`src/rtl/bist_pkg.sv`:
```
// Shared constants and state encoding for the BIST scheduler and controller.
package bist_pkg;

    localparam int unsigned N_MAX       = 8;
    localparam int unsigned M_MAX       = 9;
    localparam int unsigned TIMEOUT_DEF = 200;

    localparam logic [2:0] S_IDLE  = 3'd0;
    localparam logic [2:0] S_CLR   = 3'd1;
    localparam logic [2:0] S_START = 3'd2;
    localparam logic [2:0] S_WAIT  = 3'd3;
    localparam logic [2:0] S_NEXT  = 3'd4;
    localparam logic [2:0] S_DONE  = 3'd5;

    typedef enum logic [2:0] {
        ST_IDLE  = S_IDLE,
        ST_CLR   = S_CLR,
        ST_START = S_START,
        ST_WAIT  = S_WAIT,
        ST_NEXT  = S_NEXT,
        ST_DONE  = S_DONE
    } state_t;

endpackage

```
`src/rtl/bist_watchdog.sv`:
```
// Per-CUT watchdog: counts WAIT cycles and flags the last allowed one.
module bist_watchdog #(
    parameter int unsigned TO_W    = 8,
    parameter int unsigned TIMEOUT = 200
) (
    input  logic clk,
    input  logic reset,
    input  logic clr,
    input  logic en,
    output logic expired_c
);

    logic [TO_W-1:0] wdog;

    // Cycle counter, cleared at each controller start.
    always_ff @(posedge clk or posedge reset) begin
        if (reset) begin
            wdog <= '0;
        end else if (clr) begin
            wdog <= '0;
        end else if (en) begin
            wdog <= wdog + TO_W'(1);
        end
    end

    assign expired_c = (wdog == TO_W'(TIMEOUT - 1));

endmodule

```
`src/rtl/bist_scheduler.sv`:
```
// Sequences the shared BIST controller over every CUT enabled in cut_mask.
module bist_scheduler
    import bist_pkg::*;
#(
    parameter int unsigned NUM_CUT = 4,
    parameter int unsigned SEL_W   = 2,
    parameter int unsigned TIMEOUT = TIMEOUT_DEF,
    parameter int unsigned TO_W    = 8
) (
    input  logic               clk,
    input  logic               reset,
    input  logic               go,
    input  logic [NUM_CUT-1:0] cut_mask,
    input  logic               sig_ok,
    input  logic               ctrl_running,
    input  logic               ctrl_bist_end,
    output logic               ctrl_reset,
    output logic               ctrl_start,
    output logic [SEL_W-1:0]   cut_sel,
    output logic               busy,
    output logic               done,
    output logic [NUM_CUT-1:0] pass_vec,
    output logic               fail,
    output logic               timeout_err
);

    state_t             state;
    logic               go_q;
    logic [NUM_CUT-1:0] mask_q;
    logic               go_edge_c;
    logic               expired_c;
    logic [SEL_W-1:0]   first_sel_c;
    logic [SEL_W-1:0]   next_sel_c;
    logic               has_next_c;
    logic [NUM_CUT-1:0] pv_new_c;

    // Running flag is informational only; completion is taken from bist_end.
    logic unused_running;
    assign unused_running = ctrl_running;

    assign go_edge_c = go & ~go_q;

    bist_watchdog #(
        .TO_W    (TO_W),
        .TIMEOUT (TIMEOUT)
    ) u_wdog (
        .clk       (clk),
        .reset     (reset),
        .clr       (state == ST_START),
        .en        (state == ST_WAIT),
        .expired_c (expired_c)
    );

    // Lowest set bit of the incoming mask, and next set bit above cut_sel.
    always_comb begin
        first_sel_c = '0;
        next_sel_c  = '0;
        has_next_c  = 1'b0;
        for (int i = int'(NUM_CUT) - 1; i >= 0; i--) begin
            if (cut_mask[i]) begin
                first_sel_c = SEL_W'(i);
            end
            if (mask_q[i] && (SEL_W'(i) > cut_sel)) begin
                next_sel_c = SEL_W'(i);
                has_next_c = 1'b1;
            end
        end
    end

    // Result vector with the current CUT's verdict merged in (timeout scores 0).
    always_comb begin
        pv_new_c          = pass_vec;
        pv_new_c[cut_sel] = ctrl_bist_end & sig_ok;
    end

    // Session FSM with registered controller handshake and result outputs.
    always_ff @(posedge clk or posedge reset) begin
        if (reset) begin
            state       <= ST_IDLE;
            go_q        <= 1'b0;
            mask_q      <= '0;
            ctrl_reset  <= 1'b1;
            ctrl_start  <= 1'b0;
            cut_sel     <= '0;
            busy        <= 1'b0;
            done        <= 1'b0;
            pass_vec    <= '0;
            fail        <= 1'b0;
            timeout_err <= 1'b0;
        end else begin
            go_q       <= go;
            ctrl_start <= 1'b0;
            case (state)
                ST_IDLE, ST_DONE: begin
                    ctrl_reset <= 1'b1;
                    if (go_edge_c) begin
                        mask_q      <= cut_mask;
                        pass_vec    <= '0;
                        fail        <= 1'b0;
                        timeout_err <= 1'b0;
                        if (|cut_mask) begin
                            cut_sel <= first_sel_c;
                            busy    <= 1'b1;
                            done    <= 1'b0;
                            state   <= ST_CLR;
                        end else begin
                            busy  <= 1'b0;
                            done  <= 1'b1;
                            state <= ST_DONE;
                        end
                    end
                end
                ST_CLR: begin
                    ctrl_reset <= 1'b1;
                    busy       <= 1'b1;
                    state      <= ST_START;
                end
                ST_START: begin
                    ctrl_reset <= 1'b0;
                    ctrl_start <= 1'b1;
                    state      <= ST_WAIT;
                end
                ST_WAIT: begin
                    if (ctrl_bist_end || expired_c) begin
                        pass_vec   <= pv_new_c;
                        fail       <= |(mask_q & ~pv_new_c);
                        ctrl_reset <= 1'b1;
                        state      <= ST_NEXT;
                        if (!ctrl_bist_end) begin
                            timeout_err <= 1'b1;
                        end
                    end
                end
                ST_NEXT: begin
                    ctrl_reset <= 1'b1;
                    if (has_next_c) begin
                        cut_sel <= next_sel_c;
                        state   <= ST_CLR;
                    end else begin
                        busy  <= 1'b0;
                        done  <= 1'b1;
                        state <= ST_DONE;
                    end
                end
                default: begin
                    ctrl_reset <= 1'b1;
                    state      <= ST_IDLE;
                end
            endcase
        end
    end

endmodule
```
`config.mk`:
```
export PLATFORM = asap7
export DESIGN_NAME = bist_scheduler
export DESIGN_NICKNAME = d
export VERILOG_FILES = /design/src/rtl/bist_pkg.sv /design/src/rtl/bist_watchdog.sv /design/src/rtl/bist_scheduler.sv
export SDC_FILE = /design/constraint.sdc
export NUM_CORES = 1
export LEC_CHECK = 0
export BUFFER_PORTS_ARGS = -buffer_cell BUFx2_ASAP7_75t_R
export CAP_MARGIN = 20
export CORE_MARGIN = 1
export CORE_UTILIZATION = 45
export CORNER = BC
export CTS_CLUSTER_SIZE = 8
export DETAILED_ROUTE_END_ITERATION = 6
export GPL_TIMING_DRIVEN = 1
export PLACE_DENSITY_LB_ADDON = 0.2
export SETUP_SLACK_MARGIN = 30.0
export SYNTH_ARGS = -nofsm -noshare
export SYNTH_HDL_FRONTEND = slang
export SYNTH_SLANG_ARGS = --single-unit
```
`constraint.sdc`:
```
# times in ps, capacitances in fF
create_clock -name clk -period 408 [get_ports clk]
set_input_delay 81.6 -clock clk [delete_from_list [all_inputs] [get_ports clk]]
set_output_delay 81.6 -clock clk [all_outputs]
set_load 0.5 [all_outputs]
```
==> results by group, run 1 <==
Run status
  – Outcome: completed

Setup path
  – CP max FO: 8
  – CP startpoint kind: register
  – Kind of end point of the critical path: primary output
  – WS Path Type: reg -> out
  – Worst Path Required: around 330 ps
  – CP max-delay cell: DFFASRHQNx1
  – CP cell instances: INVx2 > BUFx2
  – CP max stage delay: around 70 ps
  – CP arrival: 152 ps

GRT
  – Global Route Usage Sum: ~6%
  – Largest net degree at the start of global routing: 29
  – M2 usage: ~15%
  – Vias in the first global route: between 1,500 and 2,000
  – M3 GRT Util: 11.0%
  – Total gr overflow: 0
  – First-pass GRT wire length: around 690 um
  – GR M4 Demand/Resource: around 1.6%
  – GRT busiest layer: M2

Clock tree
  – Clk slew on worst S/H paths: ~35 ps
  – Worst skew pair latency: 41 ps
  – H-tree levels: 1
  – Post-CTS Resized: 0
  – CTS max path bufs: 2
  – Post CTS Setup Buffer Count: 0
  – TritonCTS clock tree: done
  – Post-CTS Hold Fix Bufs: 0
  – Root Driver: BUFx2
  – CTS buffer count: 3
  – # clock sinks: 28

Timing
  – Clock Skews: between 5 and 6 ps
  – Max Freq: 4280 MHz
  – Tmin final: roughly 230 ps
  – Setup violators final: 0
  – Hold slack: slightly below 40 ps
  – Final setup margin: between 150 and 200 ps
  – Relative slew slack: between 70% and 80%
  – Tcrit/Tclk final: a little under three fifths
  – Post-Route Setup TNS: 0 ps
  – Worst slew pin tran: 76.4 ps
  – Fin. max-slew vios: 0
  – Endpoints failing hold: 0
  – Unrepaired setup endpoints after global routing: false

Route
  – Final ANT Viol Nets: 0
  – Iteration-0 DRC count of the detailed router: 38
  – DRT Pass-1 Iters: 4
  – Via-to-Cell Ratio: approximately 6.2
  – Routed via count: 1,741
  – Total routed wirelength: 421 um
  – DRC violation count after routing: 0
  – Wire per inst: between 1.5 and 2 um

Synth
  – Largest area contributor in the netlist: DFFASRHQNx1
  – Warnings from Yosys: 1
  – Primary FF master, synth: DFFASRHQNx1
  – Yosys cell types: 34
  – Synth top area share: between 40% and 50%
  – Syn avg cell area: 0.139 um2
  – Synth top area cells: DFFASRHQNx1, OA21x2, NAND2x1
  – Seq cells post-synth: 28
  – Cells after Synth: 179
  – Post-synthesis async set-or-reset flop share: 100%
  – Mapped Area: 24.9 um2
  – Post-synthesis sequential area ratio: a little over two fifths

Placement
  – GPL Wtd Cong: roughly 0.54
  – Buffers on Ports: 20
  – Placement Setup Slack: ~190 ps
  – Final HPWL DP: roughly 320 um

Cells and area
  – # diodes: 0
  – Final Util: between 50 and 60%
  – Layout area overhead: 16.7%
  – Multi-input logic area: between 10 and 15 um2
  – Nets: 237
  – Fillers: 315
  – Fraction of layout cells with a size suffix above 1: approximately 30%
  – FF+latch area: roughly 11 um2

Run
  – Max Cap Viol: 0

Floorplan
  – Row cnt: 27
  – Initial Utilization: ~46%
  – Die Y: 9.44 um
  – Full die area: 89.1 um2
  – Die Span X: between 9 and 10 um
  – Core Area: 53.9 um2
  – Number of I/O pins: 22

Power and ir drop
  – Power density cells: ~18,000 nW/um2
  – Pleak: about 14 nW
  – Peak supply drop: approximately 0.0043 V

Hold path
  – Worst hold path class: in -> reg
-- layer usage --
| layer | share of wire (%) | wire (um) | vias up |
|---|---|---|---|
| M7 | 0 | 0 | - |
| M3 | 45 | 191 | 48 |
| M6 | 0 | 0 | 0 |
| M1 | - | - | 685 |
| M5 | 2.4 | 10 | 0 |
| M4 | 5.5 | 23 | 10 |
| M2 | 47 | 196 | 998 |
-- cell usage after synthesis, types with 4 or more instances --
cell,n
XNOR2x2,4
NAND2x1,16
OR3x1,8
DFFASRHQNx1,28
NOR2x1,9
AND4x1,4
OR4x1,4
AND3x1,6
AO21x1,11
AOI21x1,6
BUFx2,4
INVx1,24
OAI22x1,4
OA21x2,18
AND2x2,7
-- critical path, delay by kind of cell (launching register included) --
kind	cells	cell delay, ps
flip-flops	1	70
buffers and inverters	2	42
-- power by group --
part	internal, mW	total, mW	switching [mW]	leakage, nW
combinational	0.142	0.282	0.140	10.7
sequential	0.134	0.184	0.0491	3.12
clock	0.0117	0.0443	0.0326	0.179
total	0.288	0.510	0.222	14.0
-- kinds of logic after synthesis --
family / Yosys count / synth area share, %
buffers and inverters: 30 / 6.20
flip-flops: 28 / 42.6
AO/OA/AOI/OAI: 53 / 24.6
adder cells (fa/ha/maj): 1 / 0.527
other: 1 / 0.176
AND/OR/NAND/NOR: 61 / 22.7
XOR/XNOR: 5 / 3.22
-- final cells by class --
type | instances | area share, %
Sequential cell | 28 | 36.5
Tap cell | 54 | 5.42
Inverter | 25 | 3.81
Tie cell | 28 | 4.21
Timing Repair Buffer | 21 | 5.32
Multi-Input combinational cell | 120 | 43.7
Clock buffer | 3 | 0.752
Clock inverter | 1 | 0.251
-- stage by stage --
stage / cell area (um2) / total power [mW] / instances
2_1_floorplan: 26.1 / 0.433 / 206
3_3_place_gp: 28.8 / 0.468 / 276
3_5_place_dp: 28.8 / 0.469 / 276
4_1_cts: 29.1 / 0.512 / 280
5_1_grt: 29.1 / 0.530 / 280
6_report: 29.1 / 0.510 / 280
-- state kept, by name, summed over array words and instances, names as in the netlist --
register / flops
go_q: 1
state: 3
ctrl_reset: 1
fail: 1
pass_vec: 4
done: 1
u_wdog.wdog: 8
busy: 1
cut_sel: 2
ctrl_start: 1
timeout_err: 1
mask_q: 4
-- path summary, 6_finish.rpt --
| check | startpoint | to | slack [ps] | cells after the start |
|---|---|---|---|---|
| min reg2reg | pass_vec[2] | pass_vec[2] | 40 | 1 |
| min in group asynchronous | reset | ctrl_start | 57 | 3 |
| max reg2reg | state[1] | pass_vec[1] | 182 | 5 |
| max in group asynchronous | reset | ctrl_reset | 318 | 3 |
| max | cut_sel[1] | cut_sel[1] | 174 | 2 |
| min | go | go_q | 39 | 1 |
-- placed cells by master, fill, tap and decap left out, types with 6 or more instances in the layout --
master,instances
AND2x2,7
AND3x1,6
AO21x1,11
AOI21x1,6
BUFx2,23
DFFASRHQNx1,28
INVx1,24
NAND2x1,16
NOR2x1,9
OA21x2,18
OR3x1,8
TIEHIx1,28
No activity file was read; power rests on OpenSTA's default activity.
==> run 2, diff against run 1 <==
ABC_AREA = 1   (was not set)
clock period = 225 ps   (was 408 ps; I/O delays follow)
==> run 2 against run 1 <==
Highest routed layer unchanged. Power grew 130%. Routed wire length grew 10%. Combinational power grew to 2.7 times the previous value. Via count grew 13%. Cell count grew 25%. Cell area grew 19%. Register-to-register slack lost 140 ps. Critical endpoint is now pass_vec[2]. Clock skew shrank 2.2 ps.
==> results by group, run 2 <==
Timing
  – Endpoints failing hold: 0 (unchanged)
  – Max Freq: 5390 MHz
  – Setup violators final: 0 (unchanged)
  – Unrepaired setup endpoints after global routing: false
  – Worst slew pin tran: 75.4 ps (-0.968 ps)
  – Tmin final: between 150 and 200 ps
  – Fin. max-slew vios: 0 (unchanged)
  – Tcrit/Tclk final: approximately 82%
  – Post-Route Setup TNS: 0 ps (unchanged)
  – Final setup margin: 39.5 ps (-135 ps)
  – Clock Skews: 3.50 ps (-2.24 ps)
  – Relative slew slack: 76.4% (+0.30 points)

Setup path
  – Kind of end point of the critical path: register
  – CP startpoint kind: register
  – CP max FO: 5 (-3)
  – Worst Path Required: 250 ps (-77 ps)
  – WS Path Type: reg -> reg
  – CP arrival: 210 ps (+58 ps)

Cells and area
  – Largest regs: u_wdog.wdog x8, mask_q x4, pass_vec x4
  – Nets: 302 (+27%)
  – Layout area overhead: 18.9%
  – Register bank with the most flops: u_wdog.wdog
  – Final instance area: 34.7 um2 (+19%)
  – Final Util: 55.4% (+1.5 points)
  – Most frequent cells in the layout: INVx1, NAND2x1, NOR2x1
  – Fraction of layout cells with a size suffix above 1: 22.0% (-8.1 points)
  – # diodes: 0 (unchanged)
  – Largest register FFs: 8 (unchanged)

GRT
  – Vias in the first global route: 1,823 (+15%)
  – Largest net degree at the start of global routing: 16 (-45%)
  – Global Route Usage Sum: 6.07% (+0.096 points)
  – Total gr overflow: 0 (unchanged)
  – First-pass GRT wire length: 793 um (+15%)

Route
  – Wire per inst: 1.33 um (-11%)
  – Iteration-0 DRC count of the detailed router: 22 (-42%)
  – Final ANT Viol Nets: 0 (unchanged)
  – Total routed wirelength: 465 um (+10%)
  – DRC violation count after routing: 0 (unchanged)
  – Via-to-Cell Ratio: 5.62 (-9.6%)
  – DRT Pass-1 Iters: 3 (-1)
  – Routed via count: 1,962 (+13%)

Placement
  – Placement Setup Slack: 27.6 ps (-160 ps)
  – GPL Wtd Cong: 0.546 (+1.2%)
  – Buffers on Ports: 20 (unchanged)
  – Placement Cell Area: 33.6 um2 (+17%)
  – Final HPWL DP: 383 um (+18%)

Power and ir drop
  – Total power: 1.17 mW (+130%)
  – Clock Power Share: 8.1% (-0.6 points)
  – Peak supply drop: 0.00743 V (+71%)
  – Logic pwr share: 65.5% (+10 points)
  – Pleak: 17.1 nW (+22%)
  – P_sw: 0.571 mW (+160%)
  – Sequential share of power: 26.4% (-9.6 points)
  – P_int: 0.596 mW (+110%)
  – Switching Share: 48.9% (+5.4 points)
  – Power density cells: 33,700 nW/um2 (+92%)

Synth
  – Warnings from Yosys: 1 (unchanged)
  – Synth top area share: 36.4% (-6.2 points)
  – Syn avg cell area: 0.126 um2 (-9.7%)
  – Largest area contributor in the netlist: DFFASRHQNx1
  – Post-synthesis sequential area ratio: 36.4% (-6.2 points)
  – Post-synthesis async set-or-reset flop share: 100% (unchanged)
  – Synth top area cells: DFFASRHQNx1, NAND2x1, OAI21x1
  – Seq cells post-synth: 28 (unchanged)
  – Yosys cell types: 25 (-26%)
  – Cells after Synth: 232 (+30%)
  – Mapped Area: 29.2 um2 (+17%)
  – Primary FF master, synth: DFFASRHQNx1
  – Post-synth top cells: INVx1, NAND2x1, NOR2x1, DFFASRHQNx1, OAI21x1

Clock tree
  – Root Driver: BUFx2
  – TritonCTS clock tree: done
  – Post-CTS Resized: 0 (unchanged)
  – H-tree levels: 1 (unchanged)
  – Clk slew on worst S/H paths: 34 ps (about the same)
  – Worst skew pair latency: 38 ps (-3 ps)
  – # clock sinks: 28 (unchanged)
  – CTS max path bufs: 2 (unchanged)
  – CTS buffer count: 3 (unchanged)

Hold path
  – Worst hold path class: in -> reg

Floorplan
  – Die Y: 10.0 um (+6.4%)
  – Number of I/O pins: 22 (unchanged)
  – Row cnt: 29 (+7.4%)
  – Full die area: 101 um2 (+13%)
  – Initial Utilization: 46.6% (+0.40 points)
  – Core Area: 62.6 um2 (+16%)
  – Die Span X: 10.0 um (+6.4%)

Run
  – Max Cap Viol: 0 (unchanged)

Run status
  – Outcome: completed
[run 2: critical path, stage by stage, from the launching register on]
cell and delay (ps):
DFFASRHQNx1 61, NOR2x2 19, INVx1 16, NOR2x1 11, NAND2x1 10, NAND2x2 15, NAND3x1 22, OAI21x1 15
[run 2: kinds of logic after synthesis]
family          count (synthesis)  share of synthesized area, %
xor+xnor                        1                         0.600
other cells                     1                         0.150
buf+inv                        49                          9.00
compound gates                 57                          21.4
flops                          28                          36.4
simple gates                   96                          32.4
[run 2: what timing repair did]
action / CTS / global route
hold buffers: 0 / 1
hold endpoints to repair: 0 / 1
endpoints found under the setup margin: 8 / 7
setup buffers: 2 / 3
pin swaps: 0 / 1
[run 2: metal layers]
metal	track usage [%]	wire length, um	vias up
M1	-	-	812
M2	15.4	210	1074
M3	10.9	210	64
M4	1.92	34	12
M5	1.49	10	0
M6	0	0	0
M7	0	0	-
[run 2: final cells by class]
class / instances / area [um2]
Timing Repair Buffer: 34 / 2.84
Sequential cell: 28 / 10.6
Clock buffer: 4 / 0.394
Tie cell: 28 / 1.22
Fill cell: 366 / 27.9
Tap cell: 58 / 1.69
Multi-Input combinational cell: 154 / 15.9
Inverter: 43 / 2.03
[run 2: power groups by stage]
stage	Sequential (mW)	Combinational [mW]	Clock (mW)
after global routing	0.312	0.804	0.102
after global placement	0.329	0.708	0
after detailed placement	0.330	0.712	0
after floorplan	0.298	0.648	0
final	0.308	0.764	0.0945
after CTS	0.309	0.744	0.0978
[run 2: per-stage QoR]
stage          hold slack, ps  std cells
2_1_floorplan            35.0        259
3_3_place_gp             39.2        339
3_5_place_dp             40.7        339
4_1_cts                  1.04        345
5_1_grt                  11.5        349
6_report                 14.6        349
[run 2: worst paths after layout]
path	cells after the start	from	slack, ps	to
setup reg to reg	7	u_wdog.wdog[0]	39	pass_vec[2]
max in group asynchronous	3	reset	150	ctrl_reset
min in group asynchronous	2	reset	17	u_wdog.wdog[0]
setup / recovery	7	u_wdog.wdog[0]	39	pass_vec[2]
hold reg to reg	1	timeout_err	41	timeout_err
hold / removal	2	go	15	go_q
==> run 3, diff against run 2 <==
clock period = 185 ps   (was 225 ps; I/O delays follow)
==> run 3 against run 2 <==
Die area unchanged. Non-clock buffer count up 49. Clock skew grew 1.8 ps. Count of clock-buffer cells in the layout shrank 1. Utilization rose by 8.9 points. Clock power down 5.3%. Cell area grew 16%. Combinational power up 64%. Critical path type unchanged. Largest power group unchanged.
==> results by group, run 3 (same netlist as run 2, synthesis figures left out) <==
Timing
  – Fin. max-slew vios: 0 (unchanged)
  – Endpoints failing hold: 0 (unchanged)
  – Max Freq: 5720 MHz (+6.1%)
  – Worst slew pin tran: 45.9 ps (-29.5 ps)
  – Tcrit/Tclk final: 94.5% (+12 points)
  – Hold slack: 6.18 ps (-8.42 ps)
  – Post-Route Setup TNS: 0 ps (unchanged)
  – Unrepaired setup endpoints after global routing: true
  – Setup violators final: 0 (unchanged)
  – Final setup margin: 10.2 ps (-29.3 ps)
  – Clock Skews: 5.25 ps (+1.75 ps)
  – Relative slew slack: 85.6% (+9.2 points)
  – Tmin final: 175 ps (-10.7 ps)

Placement
  – Dpl cells: 344 (+1.5%)
  – Placement Setup Slack: -1.03 ps (-28.6 ps)
  – Buffers on Ports: 20 (unchanged)
  – Final HPWL DP: 399 um (+4.2%)
  – Placement Cell Area: 34.2 um2 (+1.9%)
  – GPL Wtd Cong: 0.567 (+3.8%)

Route
  – Final ANT Viol Nets: 0 (unchanged)
  – Via-to-Cell Ratio: 5.63 (+0.23%)
  – Iteration-0 DRC count of the detailed router: 25 (+14%)
  – Routed via count: 2,237 (+14%)
  – DRT Pass-1 Iters: 4 (+1)
  – DRC violation count after routing: 0 (unchanged)
  – Total routed wirelength: 563 um (+21%)
  – Wire per inst: 1.42 um (+6.4%)

Floorplan
  – Full die area: 101 um2 (unchanged)
  – Number of I/O pins: 22 (unchanged)
  – Core Area: 62.6 um2 (unchanged)
  – Initial Utilization: 46.6% (unchanged)
  – Die Span X: 10.0 um (unchanged)
  – Row cnt: 29 (unchanged)
  – Die Y: 10.0 um (unchanged)

GRT
  – Largest net degree at the start of global routing: 23 (+7)
  – Total gr overflow: 0 (unchanged)
  – Vias in the first global route: 2,110 (+16%)
  – First-pass GRT wire length: 911 um (+15%)
  – Global Route Usage Sum: 6.97% (+0.91 points)

Clock tree
  – Clk slew on worst S/H paths: 34 ps (about the same)
  – CTS max path bufs: 2 (unchanged)
  – # clock sinks: 28 (unchanged)
  – CTS buffer count: 3 (unchanged)
  – H-tree levels: 1 (unchanged)
  – Root Driver: BUFx2
  – Worst skew pair latency: 39 ps (about the same)
  – TritonCTS clock tree: done

Cells and area
  – Final instance area: 40.2 um2 (+16%)
  – Non-Filler Instances: 397 (+14%)
  – Nets: 351 (+16%)
  – Fraction of layout cells with a size suffix above 1: 38.6% (+17 points)
  – Largest register FFs: 8 (unchanged)
  – Largest regs: u_wdog.wdog x8, mask_q x4, pass_vec x4
  – Layout area overhead: 37.9%
  – # diodes: 0 (unchanged)
  – Commonest non-fill, non-tap cell in the layout: BUFx3
  – Final Util: 64.3% (+8.9 points)
  – Most frequent cells in the layout: BUFx3, NAND2x1, INVx1, NOR2x1
  – Fillers: 351 (-4.1%)
  – Register bank with the most flops: u_wdog.wdog

Power and ir drop
  – Power density cells: 42,200 nW/um2 (+25%)
  – Total power: 1.70 mW (+46%)
  – Sequential share of power: 21.4% (-5.0 points)
  – P_sw: 0.792 mW (+39%)
  – P_int: 0.907 mW (+52%)
  – Pleak: 23.9 nW (+40%)
  – Switching Share: 46.6% (-2.3 points)
  – Logic pwr share: 73.4% (+7.9 points)
  – Peak supply drop: 0.0107 V (+43%)
  – Clock Power Share: 5.3% (-2.8 points)

Run
  – Max Cap Viol: 0 (unchanged)

Setup path
  – WS Path Type: reg -> reg
  – Worst Path Required: 220 ps (-30 ps)
  – CP arrival: 209 ps (about the same)
  – CP startpoint kind: register
  – Worst R2R Path Depth: 7 (unchanged)
  – CP max FO: 4 (-1)
  – Kind of end point of the critical path: register

Run status
  – Outcome: completed

Hold path
  – Min-Delay Path Depth: 2 (unchanged)
  – Worst hold path class: in -> reg
-- run 3: cell types whose count changed in the layout (fill, tap and decap cells not counted), moves of 6 or more --
cell,change
BUFx3,+43
INVx1,-8
INVx2,+7
NAND2x2,+6
BUFx6f,+9
NAND2x1,-6
-- run 3: repair_timing --
action / in CTS / in global routing
resized for setup: 23 / 7
cloned: 1 / 0
pin swaps: 22 / 29
hold buffers: 1 / 1
setup buffers: 32 / 15
endpoints found under the hold margin: 1 / 6
setup endpoints to repair: 31 / 26
-- run 3: power groups by stage --
| stage | combinational, mW | clock, mW | sequential, mW |
|---|---|---|---|
| after global routing | 1.30 | 0.0965 | 0.368 |
| after floorplan | 0.802 | 0 | 0.363 |
| after global placement | 0.911 | 0 | 0.405 |
| after CTS | 1.18 | 0.0909 | 0.362 |
| after detailed placement | 0.915 | 0 | 0.406 |
| final | 1.25 | 0.0895 | 0.363 |
-- run 3: area by class of cell --
cell class                      instances  area (um2)  share of cell area [%]
Inverter                               43        2.20                    5.47
Timing Repair Buffer                   83        7.70                    19.1
Sequential cell                        28        10.6                    26.4
Tap cell                               58        1.69                    4.20
Clock buffer                            3       0.219                   0.544
Tie cell                               28        1.22                    3.04
Multi-Input combinational cell        154        16.6                    41.2
-- run 3: worst paths after layout --
| check | from | end | slack, ps |
|---|---|---|---|
| setup / recovery | cut_sel[0] | state[2] | 10 |
| hold / removal | go | go_q | 6 |
| setup reg to reg | cut_sel[0] | state[2] | 10 |
| hold reg to reg | timeout_err | timeout_err | 41 |
| max in group asynchronous | reset | ctrl_reset | 115 |
| min in group asynchronous | reset | u_wdog.wdog[0] | 13 |
-- run 3: critical path: stages (launching register included) --
cell and delay (ps):
DFFASRHQNx1 62, INVx2 15, NAND2x1 18, AOI21x1 14, NAND2x1 19, BUFx3 16, AND3x1 18, OAI21x1 7
-- run 3: metal layers --
layer / routed length [um] / global-route usage (%) / vias up
M7: 0 / 0 / -
M5: 9 / 1.23 / 0
M6: 0 / 0 / 0
M3: 293 / 14.6 / 84
M1: - / - / 907
M2: 219 / 16.2 / 1229
M4: 40 / 1.59 / 17
